==> src/rtl/nios_pio_pkg.sv <==
// Shared constants for the nios_pio_ext parallel I/O slave: register
// addresses, edge-capture selection codes and interrupt mode codes.
package nios_pio_pkg;

    localparam logic [2:0] ADDR_DATA    = 3'd0;
    localparam logic [2:0] ADDR_DIR     = 3'd1;
    localparam logic [2:0] ADDR_IRQMASK = 3'd2;
    localparam logic [2:0] ADDR_EDGECAP = 3'd3;
    localparam logic [2:0] ADDR_OUTSET  = 3'd4;
    localparam logic [2:0] ADDR_OUTCLR  = 3'd5;

    localparam int EDGE_RISE = 0;
    localparam int EDGE_FALL = 1;
    localparam int EDGE_ANY  = 2;

    localparam int IRQ_EDGE  = 0;
    localparam int IRQ_LEVEL = 1;

endpackage

==> src/rtl/pio_sync_edge.sv <==
// Input synchroniser and edge detector for the PIO pins. The history flop
// resets to 0, so a pin held high through reset shows up as one rising
// edge once the synchroniser has filled.
module pio_sync_edge
    import nios_pio_pkg::*;
#(
    parameter int WIDTH       = 32,
    parameter int SYNC_STAGES = 2,
    parameter int EDGE_TYPE   = EDGE_RISE
) (
    input  logic             clk,
    input  logic             reset,
    input  logic [WIDTH-1:0] in_port,
    output logic [WIDTH-1:0] sync_in,
    output logic [WIDTH-1:0] edge_det
);

    logic [SYNC_STAGES-1:0][WIDTH-1:0] sync_q;
    logic [WIDTH-1:0]                  prev_q;

    assign sync_in = sync_q[SYNC_STAGES-1];

    // Shift pins through the synchroniser; prev keeps last cycle's synced value.
    always_ff @(posedge clk or posedge reset) begin
        if (reset) begin
            sync_q <= '0;
            prev_q <= '0;
        end else begin
            sync_q <= {sync_q[SYNC_STAGES-2:0], in_port};
            prev_q <= sync_q[SYNC_STAGES-1];
        end
    end

    // Select which transition of the synchronised input counts as an edge.
    always_comb begin
        edge_det = sync_in & ~prev_q;
        if (EDGE_TYPE == EDGE_FALL) begin
            edge_det = ~sync_in & prev_q;
        end else if (EDGE_TYPE == EDGE_ANY) begin
            edge_det = sync_in ^ prev_q;
        end
    end

endmodule

==> src/rtl/nios_pio_ext.sv <==
// Avalon-MM parallel I/O slave: per-bit direction, atomic set/clear of the
// output register, synchronised inputs, write-1-to-clear edge capture and a
// maskable interrupt. Read data is registered with a fixed one-cycle latency.
module nios_pio_ext
    import nios_pio_pkg::*;
#(
    parameter int          WIDTH       = 32,
    parameter int          SYNC_STAGES = 2,
    parameter int          EDGE_TYPE   = EDGE_RISE,
    parameter int          IRQ_MODE    = IRQ_EDGE,
    parameter logic [31:0] RESET_OUT   = 32'h0,
    parameter logic [31:0] RESET_DIR   = 32'h0
) (
    input  logic             clk,
    input  logic             reset,
    input  logic [2:0]       address,
    input  logic             chipselect,
    input  logic             write_n,
    input  logic [31:0]      writedata,
    output logic [31:0]      readdata,
    input  logic [WIDTH-1:0] in_port,
    output logic [WIDTH-1:0] out_port,
    output logic [WIDTH-1:0] oe_port,
    output logic             irq
);

    logic [WIDTH-1:0] out_q, out_d;
    logic [WIDTH-1:0] dir_q, dir_d;
    logic [WIDTH-1:0] mask_q, mask_d;
    logic [WIDTH-1:0] cap_q, cap_d;
    logic [31:0]      rdata_q, rdata_d;
    logic [WIDTH-1:0] sync_in;
    logic [WIDTH-1:0] edge_det;
    logic [WIDTH-1:0] wdata;
    logic [WIDTH-1:0] clr;
    logic             wr_en;

    pio_sync_edge #(
        .WIDTH       (WIDTH),
        .SYNC_STAGES (SYNC_STAGES),
        .EDGE_TYPE   (EDGE_TYPE)
    ) u_sync_edge (
        .clk      (clk),
        .reset    (reset),
        .in_port  (in_port),
        .sync_in  (sync_in),
        .edge_det (edge_det)
    );

    assign wr_en    = chipselect & ~write_n;
    assign wdata    = writedata[WIDTH-1:0];
    assign out_port = out_q;
    assign oe_port  = dir_q;
    assign readdata = rdata_q;

    // Interrupt comes only from registers so pins never reach irq combinationally.
    assign irq = (IRQ_MODE == IRQ_LEVEL) ? |(sync_in & mask_q) : |(cap_q & mask_q);

    // Register writes, capture update (a fresh edge beats its own clear) and read mux.
    always_comb begin
        out_d   = out_q;
        dir_d   = dir_q;
        mask_d  = mask_q;
        clr     = '0;
        rdata_d = 32'h0;
        if (wr_en) begin
            case (address)
                ADDR_DATA:    out_d  = wdata;
                ADDR_DIR:     dir_d  = wdata;
                ADDR_IRQMASK: mask_d = wdata;
                ADDR_EDGECAP: clr    = wdata;
                ADDR_OUTSET:  out_d  = out_q | wdata;
                ADDR_OUTCLR:  out_d  = out_q & ~wdata;
                default: ;
            endcase
        end
        cap_d = edge_det | (cap_q & ~clr);
        case (address)
            ADDR_DATA:    rdata_d = 32'((dir_q & out_q) | (~dir_q & sync_in));
            ADDR_DIR:     rdata_d = 32'(dir_q);
            ADDR_IRQMASK: rdata_d = 32'(mask_q);
            ADDR_EDGECAP: rdata_d = 32'(cap_q);
            default:      rdata_d = 32'h0;
        endcase
    end

    // Register file state and registered read data.
    always_ff @(posedge clk or posedge reset) begin
        if (reset) begin
            out_q   <= RESET_OUT[WIDTH-1:0];
            dir_q   <= RESET_DIR[WIDTH-1:0];
            mask_q  <= '0;
            cap_q   <= '0;
            rdata_q <= 32'h0;
        end else begin
            out_q   <= out_d;
            dir_q   <= dir_d;
            mask_q  <= mask_d;
            cap_q   <= cap_d;
            rdata_q <= rdata_d;
        end
    end

endmodule

==> config.mk <==
export PLATFORM = asap7
export DESIGN_NAME = nios_pio_ext
export DESIGN_NICKNAME = d
export VERILOG_FILES = /design/src/rtl/nios_pio_pkg.sv /design/src/rtl/pio_sync_edge.sv /design/src/rtl/nios_pio_ext.sv
export SDC_FILE = /design/constraint.sdc
export NUM_CORES = 1
export LEC_CHECK = 0
export ABC_CLOCK_PERIOD_IN_PS = 1980
export BUFFER_PORTS_ARGS = -buffer_cell BUFx2_ASAP7_75t_R
export CORE_MARGIN = 3
export CORE_UTILIZATION = 60
export CORNER = TC
export CTS_BUF_LIST = BUFx2_ASAP7_75t_R BUFx4_ASAP7_75t_R BUFx8_ASAP7_75t_R
export DETAILED_ROUTE_END_ITERATION = 7
export PLACE_DENSITY = 0.84
export SLEW_MARGIN = 20
export SYNTH_ARGS = -nofsm -noshare
export SYNTH_HDL_FRONTEND = slang
export SYNTH_SLANG_ARGS = --single-unit
==> constraint.sdc <==
# times in ps, capacitances in fF
create_clock -name clk -period 1980 [get_ports clk]
set_input_delay 99 -clock clk [delete_from_list [all_inputs] [get_ports clk]]
set_output_delay 99 -clock clk [all_outputs]
set_load 2 [all_outputs]
-- Yosys cells after proc, flatten, opt, wreduce, memory -nomap -nowiden
Index checks and enable logic that the tools add are counted.
- equality and inequality tests: 5
- multiplexer cells: 4
- bitwise gates (word level): 15
- reduce and logical (&&, ||, !) cells: 6
- operators with widths (cell ; count):
    32-bit AND ; 6
    32-bit inverter ; 4
    32-bit case mux with 4 select lines ; 1
    32-bit bitwise OR ; 3
    32-bit case mux with 3 select lines ; 1
    32-bit two-way mux ; 2
    32-bit OR reduction ; 1
    3-bit by 2-bit == test with 1-bit output (second input constant) ; 2
    3-bit == test (second input constant) ; 2
    2-bit AND reduction ; 3
    3-bit by 1-bit == test with 1-bit output (second input constant) ; 1
    3-bit zero test ; 1
    3-bit nonzero test ; 1
    1-bit AND ; 1
    1-bit inverter ; 1
- register bits: 256
- bits of input ports: 71
- output and inout bits: 97
- logic and storage cells: 38

-- Longest topological paths before layout
Gate-level depths: netlist of the first run.
- depth in word-level cells: 6
- depth in mapped cells: 7
- mapped depth without buffers: 4

-- Cells and area by module
From an unflattened synthesis of the first run, not the netlist that was laid out.
- cells, all modules: 1016
- area total of the unflattened synthesis: 165.658 sq um
- modules (own cells, without submodules) (module ; instances ; cells an instance ; area an instance (sq um) ; sequential area each (sq um)):
    nios_pio_ext ; 1 ; 790 ; 117.981 ; 60.653
    pio_sync_edge ; 1 ; 226 ; 47.677 ; 36.392

-- Worst setup path before layout of the first run
Ideal clock, no wire load.
- path type: in2reg
- from: in address[1]
- to: reg mask_q[16]
- library setup time: 18.8 ps
- data arrival time: 260.6 ps
- required time: 1961.2 ps
- path slack: 1700.6 ps
- stages: 7
- buffers on the path: 3
- path through: BUFx6f INVx2 OR5x1 BUFx3 BUFx6f NAND2x1 OA21x2
- longest elaborated chain between the ends: 2
- ends and longest elaborated chain (element ; RTL line ; source):
    start: declaration ; nios_pio_ext.sv:16 ; input logic [2:0] address,
    3-bit by 2-bit == test with 1-bit output ; nios_pio_ext.sv:67 ; case (address)
    2-bit AND reduction (no line) ; -- ;
    end signal: assignment ; nios_pio_ext.sv:98 ; mask_q <= mask_d;
    end: declaration ; nios_pio_ext.sv:29 ; logic [WIDTH-1:0] mask_q, mask_d;
Every way passes these cells.
A chain may end at the register's enable or synchronous reset.

-- Worst setup path after layout of the first run
- from: reg cap_q[1]
- to: out irq
- longest elaborated chain between the ends: 2
- ends and longest elaborated chain (element ; RTL line ; source):
    start: declaration ; nios_pio_ext.sv:30 ; logic [WIDTH-1:0] cap_q, cap_d;
    start signal: assignment ; nios_pio_ext.sv:99 ; cap_q <= cap_d;
    32-bit AND ; nios_pio_ext.sv:57 ; assign irq = (IRQ_MODE == IRQ_LEVEL) ? |(sync_in & mask_q) : |(cap_q & mask_q);
    32-bit OR reduction ; nios_pio_ext.sv:57 ;
    end: declaration ; nios_pio_ext.sv:24 ; output logic irq
Every way passes these cells.

==> results of run 1 <==
cell families after synthesis:
family / count (synthesis) / synth area share
and+or+nand+nor: 105 / 0.0607
buffers and inverters: 287 / 0.0926
other: 1 / 0.000277
AOI/OAI and AO/OA: 336 / 0.233
DFF: 256 / 0.614
layout make-up:
type / count / area [sq um] / area share
clock buffers: 47 / 6.88 / 0.0360
clock inverters: 2 / 0.131 / 0.000686
inverters: 241 / 10.6 / 0.0555
multi-input cells: 441 / 46.4 / 0.243
flip-flops and latches: 256 / 97.0 / 0.507
well taps: 118 / 3.44 / 0.0180
tie cells: 256 / 11.2 / 0.0585
repair buffers: 209 / 15.6 / 0.0816
path summary, 6_finish.rpt:
kind,start,endpoint,slack (ps),cells past startpoint
hold / removal,reset,u_sync_edge.sync_in[2]$_DFF_PP0_,11,2
hold reg to reg,u_sync_edge.sync_q[30]$_DFF_PP0_,u_sync_edge.sync_in[30]$_DFF_PP0_,39,1
max in group asynchronous,reset,u_sync_edge.sync_q[12]$_DFF_PP0_,1681,4
min in group clk,in_port[0],u_sync_edge.sync_q[0]$_DFF_PP0_,15,2
setup / recovery,cap_q[1]$_DFF_PP0_,irq,1570,4
setup reg to reg,oe_port[18]$_DFFE_PP0P_,readdata[18]$_DFF_PP0_,1812,3
per-layer routing:
layer,vias to the layer above,share of wire
M1,3861,-
M2,6050,0.29
M3,947,0.50
M4,160,0.16
M5,0,0.049
M6,0,0
M7,-,0
sequential cells by signal, indices dropped and copies added (netlist names):
name and cells:
cap_q 32, mask_q 32, oe_port 32, out_port 32, readdata 32, u_sync_edge.prev_q 32, u_sync_edge.sync_in 32, u_sync_edge.sync_q 32
cells in the final DEF, fill, tap and decap left out, drive strengths merged, types with 3 or more instances in the layout:
cell type and instances:
AO21 116, OA21 65, TIEHI 256, AO32 12, OR4 5, NOR2 20, AOI21 32, AND3 3
NAND2 67, DFFASRHQN 256, BUF 256, AO221 31, OAI22 35, OA211 44, INV 243, OR5 4
OR3 3
power groups by stage:
stage | sequential (mW) | clock [mW] | combinational, mW
final | 0.158 | 0.115 | 0.0648
after global routing | 0.159 | 0.120 | 0.0686
after CTS | 0.158 | 0.115 | 0.0651
after detailed placement | 0.161 | 0 | 0.0638
after global placement | 0.160 | 0 | 0.0627
after floorplan | 0.160 | 0 | 0.0462
worst register-to-register path, stage by stage, from the launching register on:
cell and delay [ps]:
DFFASRHQNx1 83, NOR2x1 19, AO21x1 18, AO221x1 26
==> reports/metrics.cfg, run 1 <==
[synthesis]
yosysSeqAreaShare=0.614
yosysTopAreaCellShare=0.614
yosys_warnings=1
synth_largest_area_cell=DFFASRHQNx1
synth_top_flop_cell=DFFASRHQNx1
synth-seq-cells=256
synth.distinct_cells=24
synth.most_common_cell=DFFASRHQNx1
syn_avg_cell_area_sq_um=0.161
synth_area_sq_um=158
synth_cells=985
ys_async_sr_fraction=1.00
synthTopCellsByArea=DFFASRHQNx1 61%, INVx1 6.6%, AO21x1 6.4%
synth_common_cells=256 x DFFASRHQNx1, 239 x INVx1, 116 x AO21x1, 67 x NAND2x1, 65 x OA21x2

[placed_design]
io_buffers=167
dpl.hpwl_um=2630
dpl.cell_count=1489
dpl_cell_area_sq_um=182
post-place-ws_ps=1565
gp_congestion=0.567

[cts]
clockBufferDepth=3
cts_sinks=256
hold_buffers=32
cts_setup_buffers=0
cts_tree=done
htreeDepth=1
cts_resized=0
clock_latency_ps=102
root_buffer=BUFx4
cts_buffers=30
clk_pin_slew_ps=15

[routing]
drt_iter0_markers=349
wl_m4_um=619
drc=0
ant_nets=0
wl_um=3760
m2_length_um=1070
routed-wl-m3_um=1880
vias_per_cell=7.02
routedWlPerCell_um=2.39
via_count=11000
drtPass1Iterations=4

[sta]
worst_slack_ps=1570
max_slew_margin=0.193
tns_ps=0
finClkSkew_ps=8.27
tightestPinTransition_ps=258
whs_ps=10.9
post-route-period-util=0.207
finalHoldViolCount=0
finalMaxSlewViolations=0
timing.fmax_mhz=2440
rsz0062_at_grt=false
period_needed_ps=410
setup_viol=0

[power]
seqPwrFrac=0.468
intPower_uw=238
cellPowerDensity_nw_per_um2=1770
clock_power_share=0.341
swShare=0.295
ir_drop_mv=1.10
combPwrFrac=0.192
total_power_uw=338
cellLeakagePower_nw=123
p_sw_uw=99.6

[setup_path]
critPathLaunchType=flop
path_buf_inv=1
crit_type=flop to output pin
crit_top_cell=OR4x1
end_kind=output pin
crit_slowest_cell=DFFASRHQNx1
cp_max_fo=3
path_cells=OAI22x1 > OR4x1 > OR4x1 > BUFx2
critPathArrivalTime_ps=311
path_delay_family=simple AND/OR/NAND/NOR gates
worstPathRequired_ps=1881
slowest_delay_ps=76

[layout]
nFillCells=1323
area_growth_pct=21.0
finish.utilization=0.741
diodes=0
final_cells=1570
drive_above_1_share=0.258
finalInstanceArea_sq_um=191
nNetsFinal=1506

[flow_run]
drv_cap=0

[global_routing]
overflow=0
grt_use_m3=0.184
grt.total_usage=0.0882
grt_max_degree=113
grt_first_pass_wirelength_um=5640
grt_pass1_vias=9964
use_m2=0.178
gr-usage-m4=0.0418
busiest_layer=M3

[floorplan]
rows=59
start_util=0.613
die_area_sq_um=494
pin_count=168
core_sq_um=258
die_width_um=22.2
die_h_um=22.2

[outcome]
outcome=finished clean

[hold_path]
hold_path.class=input pin to async pin

Note: power is estimated with default switching activity, not from simulation.
==> inputs of run 2 (changes only) <==
- ABC_CLOCK_PERIOD_IN_PS: 1980 -> 390
- clock period: 1980 -> 390 ps (I/O delays scaled with it)
==> run 2 against run 1 <==
  * First-iteration DRC count is 23% higher
  * Clock power grew to 5.4 times the previous value
  * Wire length is 22% higher
  * Final cell count is 22% higher
  * Sequential power grew to 5.1 times the previous value
  * Sequential cell count stayed put
  * Die area stayed put
  * Count of clock-buffer cells in the layout is 3 higher
==> reports/metrics.cfg, run 2 (synthesis gave the netlist of run 1 again) <==
[placed_design]
io_buffers=167  ; unchanged
post-place-ws_ps=117  ; -1448 ps
gp_congestion=0.568  ; +0.12%
dpl.cell_count=1497  ; +0.54%
dpl.hpwl_um=2750  ; +4.8%

[floorplan]
pin_count=168  ; unchanged
rows=59  ; unchanged
die_h_um=22.2  ; unchanged
start_util=0.613  ; unchanged
core_sq_um=258  ; unchanged
die_area_sq_um=494  ; unchanged
die_width_um=22.2  ; unchanged

[sta]
setup_viol=0  ; unchanged
timing.fmax_mhz=3000
tns_ps=0  ; unchanged
finalMaxSlewViolations=0  ; unchanged
finClkSkew_ps=8.10  ; -0.174 ps
max_slew_margin=0.374  ; +0.181
worst_slack_ps=57.1  ; -1513 ps
tightestPinTransition_ps=200  ; -57.9 ps
period_needed_ps=333
post-route-period-util=0.854
finalHoldViolCount=0  ; unchanged
rsz0062_at_grt=false

[routing]
ant_nets=0  ; unchanged
wl_um=4570  ; +22%
routedWlPerCell_um=2.39  ; -0.10%
drc=0  ; unchanged
via_count=13100  ; +19%
drt_iter0_markers=431  ; +23%
drtPass1Iterations=4  ; unchanged
vias_per_cell=6.86  ; -2.2%

[layout]
final_common_cell=BUFx2
nNetsFinal=1843  ; +22%
area_growth_pct=37.1
nFillCells=988  ; -25%
mostFrequentLayoutCells=539 x BUFx2, 256 x DFFASRHQNx1, 256 x TIEHIx1, 238 x INVx1, 116 x AO21x1
final_cells=1911  ; +22%
diodes=0  ; unchanged
drive_above_1_share=0.399  ; +0.141

[setup_path]
crit_top_cell=OR4x1
critPathArrivalTime_ps=313  ; +2 ps
crit_slowest_cell=DFFASRHQNx1
path_cells=OAI22x1 > OR4x1 > OR4x1 > BUFx2
cp_max_fo=3  ; unchanged
slowest_delay_ps=78  ; +2 ps
r2r_slack_ps=188  ; -1624 ps
worstPathRequired_ps=371  ; -1510 ps
crit_type=flop to output pin
critPathLaunchType=flop
path_delay_family=simple AND/OR/NAND/NOR gates
end_kind=output pin
path_buf_inv=1  ; unchanged

[cts]
cts_buffers=31  ; +3.3%
cts_setup_buffers=0  ; unchanged
cts_sinks=256  ; unchanged
cts_tree=done
clock_latency_ps=105  ; +3 ps
htreeDepth=1  ; unchanged
clk_pin_slew_ps=16  ; about the same
clockBufferDepth=3  ; unchanged
root_buffer=BUFx4

[global_routing]
overflow=0  ; unchanged
grt_first_pass_wirelength_um=6680  ; +18%
grt_max_degree=113  ; unchanged
grt_pass1_vias=12000  ; +21%
grt.total_usage=0.104  ; +0.0159

[power]
total_power_mw=1.83  ; +440%
cellPowerDensity_nw_per_um2=8460  ; +380%
cellLeakagePower_nw=148  ; +20%
ir_drop_mv=5.56  ; +410%

[hold_path]
hold_path.class=input pin to flop

[flow_run]
drv_cap=0  ; unchanged

[outcome]
outcome=finished clean

==> run 2: worst paths after layout <==
kind                       depth (start not counted)                            start                                to
setup reg to reg                                   6          oe_port[14]$_DFFE_PP0P_            readdata[14]$_DFF_PP0_
max in group asynchronous                          8                            reset          out_port[29]$_DFFE_PP0P_
min in group asynchronous                          7                            reset            readdata[19]$_DFF_PP0_
setup / recovery                                   4               cap_q[1]$_DFF_PP0_                               irq
hold reg to reg                                    1  u_sync_edge.sync_q[3]$_DFF_PP0_  u_sync_edge.sync_in[3]$_DFF_PP0_
hold / removal                                     6                       in_port[7]   u_sync_edge.sync_q[7]$_DFF_PP0_
==> run 2: final cells by class <==
class	instances	area, sq um	area share
Tie cell	256	11.2	0.0516
Clock buffer	50	7.20	0.0332
Multi-Input combinational cell	441	46.4	0.214
Tap cell	118	3.44	0.0159
Inverter	241	10.7	0.0492
Clock inverter	4	0.510	0.00235
Sequential cell	256	97.0	0.447
Timing Repair Buffer	545	40.4	0.186
==> run 2: where the power goes <==
part / internal, mW / total [mW] / switching [mW]
registers: 0.726 / 0.804 / 0.0783
logic: 0.212 / 0.411 / 0.198
clock network: 0.342 / 0.620 / 0.277
total: 1.28 / 1.83 / 0.554
==> run 2: worst register-to-register path, stage by stage, from the launching register on <==
cell and delay, ps:
DFFASRHQNx1 67, INVx1 17, OA33x2 37, BUFx2 20
OA21x2 17, NAND2x1 11, BUFx2 18
==> run 2: through the flow <==
step,instance area [sq um],util,hold WS [ps]
global placement,183,0.708,24.9
detailed placement,183,0.708,25.1
global route,217,0.840,1.17
CTS,214,0.827,-51.0
floorplan,169,-,9.12
finish,217,0.840,5.35
==> run 2: routing by layer <==
metal	wire [um]	vias up	global-route usage
M5	251	0	0.0364
M7	0	-	0
M3	2390	1305	0.227
M2	1180	7055	0.202
M4	738	212	0.0403
M1	-	4539	-
M6	0	0	0
==> run 2: repair_timing <==
action,4_1_cts,5_1_grt
endpoints found under the hold margin,291,12
hold buffers,314,46
setup endpoints to repair,0,0
==> inputs of run 3 (changes only) <==
- CELL_PAD_IN_SITES_DETAIL_PLACEMENT: default -> 1
- CELL_PAD_IN_SITES_GLOBAL_PLACEMENT: default -> 2
- CORE_UTILIZATION: 60 -> 41
- PLACE_DENSITY: 0.84 -> default
- PLACE_DENSITY_LB_ADDON: default -> 0.1
==> run 3 against run 2 <==
  * Via count decreased by 5.0%
  * Critical path type unchanged
  * Critical path depth unchanged
  * Sequential power hardly changed
  * Critical endpoint unchanged
  * Non-clock buffer count shrank 57
==> reports/metrics.cfg, run 3 (synthesis gave the netlist of run 1 again) <==
[outcome]
outcome=finished clean

[setup_path]
path_delay_family=simple AND/OR/NAND/NOR gates
end_kind=output pin
r2r_slack_ps=187  ; about the same
crit_slowest_cell=DFFASRHQNx1
path_cells=OAI22x1 > OR4x1 > OR4x1 > BUFx2
slowest_delay_ps=78  ; about the same
critPathLaunchType=flop
path_buf_inv=1  ; unchanged
crit_type=flop to output pin
crit_top_cell=OR4x1
cp_max_fo=3  ; unchanged
worstPathRequired_ps=371  ; about the same
worstReg2RegEnd=readdata[14]$_DFF_PP0_
path_depth=4  ; unchanged
critPathArrivalTime_ps=303  ; -11 ps
rr_worst_depth=5  ; -1
worstReg2RegStart=cap_q[14]$_DFF_PP0_

[placed_design]
io_buffers=167  ; unchanged
dpl.hpwl_um=3010  ; +9.4%
post-place-ws_ps=86.5  ; -30.8 ps
gp_congestion=0.561  ; -1.3%

[floorplan]
die_h_um=25.6  ; +15%
die_area_sq_um=657  ; +33%
die_width_um=25.6  ; +15%
core_sq_um=376  ; +46%
pin_count=168  ; unchanged
start_util=0.421  ; -0.192
rows=71  ; +20%

[layout]
drive_above_1_share=0.381  ; -0.0187
area_growth_pct=35.3
nFillCells=2765  ; +180%
multiInputGateArea_sq_um=46.4  ; unchanged
final_common_cell=BUFx2
diodes=0  ; unchanged
final-seq-area_sq_um=97.0  ; unchanged
mostFrequentLayoutCells=484 x BUFx2, 256 x DFFASRHQNx1, 256 x TIEHIx1, 238 x INVx1, 116 x AO21x1
nNetsFinal=1789  ; -2.9%

[hold_path]
hold_start=writedata[27]
min_to=oe_port[27]$_DFFE_PP0P_
hold_path.class=input pin to flop
hold_depth=5  ; -1

[cts]
cts_setup_buffers=0  ; unchanged
hold_buffers=297  ; -5.4%
cts_sinks=256  ; unchanged
htreeDepth=2  ; +1
cts_tree=done
clockBufferDepth=3  ; unchanged
cts_buffers=34  ; +9.7%
clock_latency_ps=97  ; -8 ps
clk_pin_slew_ps=15  ; about the same
root_buffer=BUFx4

[routing]
drc=0  ; unchanged
ant_nets=0  ; unchanged
vias_per_cell=6.62  ; -3.5%
routedWlPerCell_um=2.51  ; +5.0%
wl_um=4720  ; +3.4%
drtPass1Iterations=4  ; unchanged
via_count=12500  ; -5.0%
drt_iter0_markers=339  ; -21%

[sta]
max_slew_margin=0.431  ; +0.0569
finalHoldViolCount=0  ; unchanged
finClkSkew_ps=5.99  ; -2.10 ps
worst_slack_ps=67.9  ; +10.8 ps
period_needed_ps=322  ; -10.8 ps
post-route-period-util=0.826  ; -0.0276
finalMaxSlewViolations=0  ; unchanged
tns_ps=0  ; unchanged
timing.fmax_mhz=3100  ; +3.3%
whs_ps=6.66  ; +1.31 ps
tightestPinTransition_ps=182  ; -18.2 ps
rsz0062_at_grt=false
setup_viol=0  ; unchanged

[power]
ir_drop_mv=2.69  ; -52%
total_power_mw=1.86  ; +1.2%
cellPowerDensity_nw_per_um2=8680  ; +2.6%
cellLeakagePower_nw=145  ; -1.8%

[global_routing]
grt.total_usage=0.0856  ; -0.0186
grt_max_degree=70  ; -38%
grt_pass1_vias=11900  ; -0.94%
overflow=0  ; unchanged
grt_first_pass_wirelength_um=7000  ; +4.7%

[flow_run]
drv_cap=0  ; unchanged

[run 3: per-stage QoR]
stage | util | cell area [sq um] | instances
2_1_floorplan | - | 169 | 1240
3_3_place_gp | 0.489 | 184 | 1520
3_5_place_dp | 0.489 | 184 | 1520
4_1_cts | 0.568 | 213 | 1874
5_1_grt | 0.569 | 214 | 1881
6_report | 0.569 | 214 | 1881
[run 3: layout make-up]
class	count	area share
Tie cell	256	0.0523
Clock buffer	56	0.0374
Clock inverter	1	0.000273
Multi-Input combinational cell	441	0.217
Timing Repair Buffer	488	0.170
Tap cell	142	0.0194
Inverter	241	0.0499
Sequential cell	256	0.454
[run 3: worst max-delay path by stage]
stage | startpoint | to
final | cap_q[7]$_DFF_PP0_ | irq
after global routing | cap_q[7]$_DFF_PP0_ | irq
after CTS | cap_q[7]$_DFF_PP0_ | irq
after detailed placement | address[0] | oe_port[26]$_DFFE_PP0P_
after global placement | address[0] | oe_port[17]$_DFFE_PP0P_
after floorplan | reset | cap_q[0]$_DFF_PP0_
[run 3: layer usage]
| layer | share of wire | global-route usage | wire length (um) | vias to the layer above |
|---|---|---|---|---|
| M7 | 0 | 0 | 0 | - |
| M6 | 0 | 0 | 0 | 0 |
| M5 | 0.050 | 0.0291 | 234 | 0 |
| M4 | 0.11 | 0.0333 | 506 | 146 |
| M3 | 0.50 | 0.178 | 2340 | 702 |
| M2 | 0.35 | 0.177 | 1640 | 7176 |
| M1 | - | - | - | 4431 |
[run 3: worst reg2reg max path, stage delays in order (launching register included)]
cell,delay [ps]
DFFASRHQNx1,73
OA33x2,47
BUFx2,20
OA21x2,17
NAND2x1,11
BUFx2,18
[run 3: power breakdown]
part	switching, mW	internal (mW)	leakage, nW	total, mW
combinational	0.190	0.205	88.3	0.396
clock	0.279	0.377	10.4	0.655
sequential	0.0789	0.727	46.4	0.806
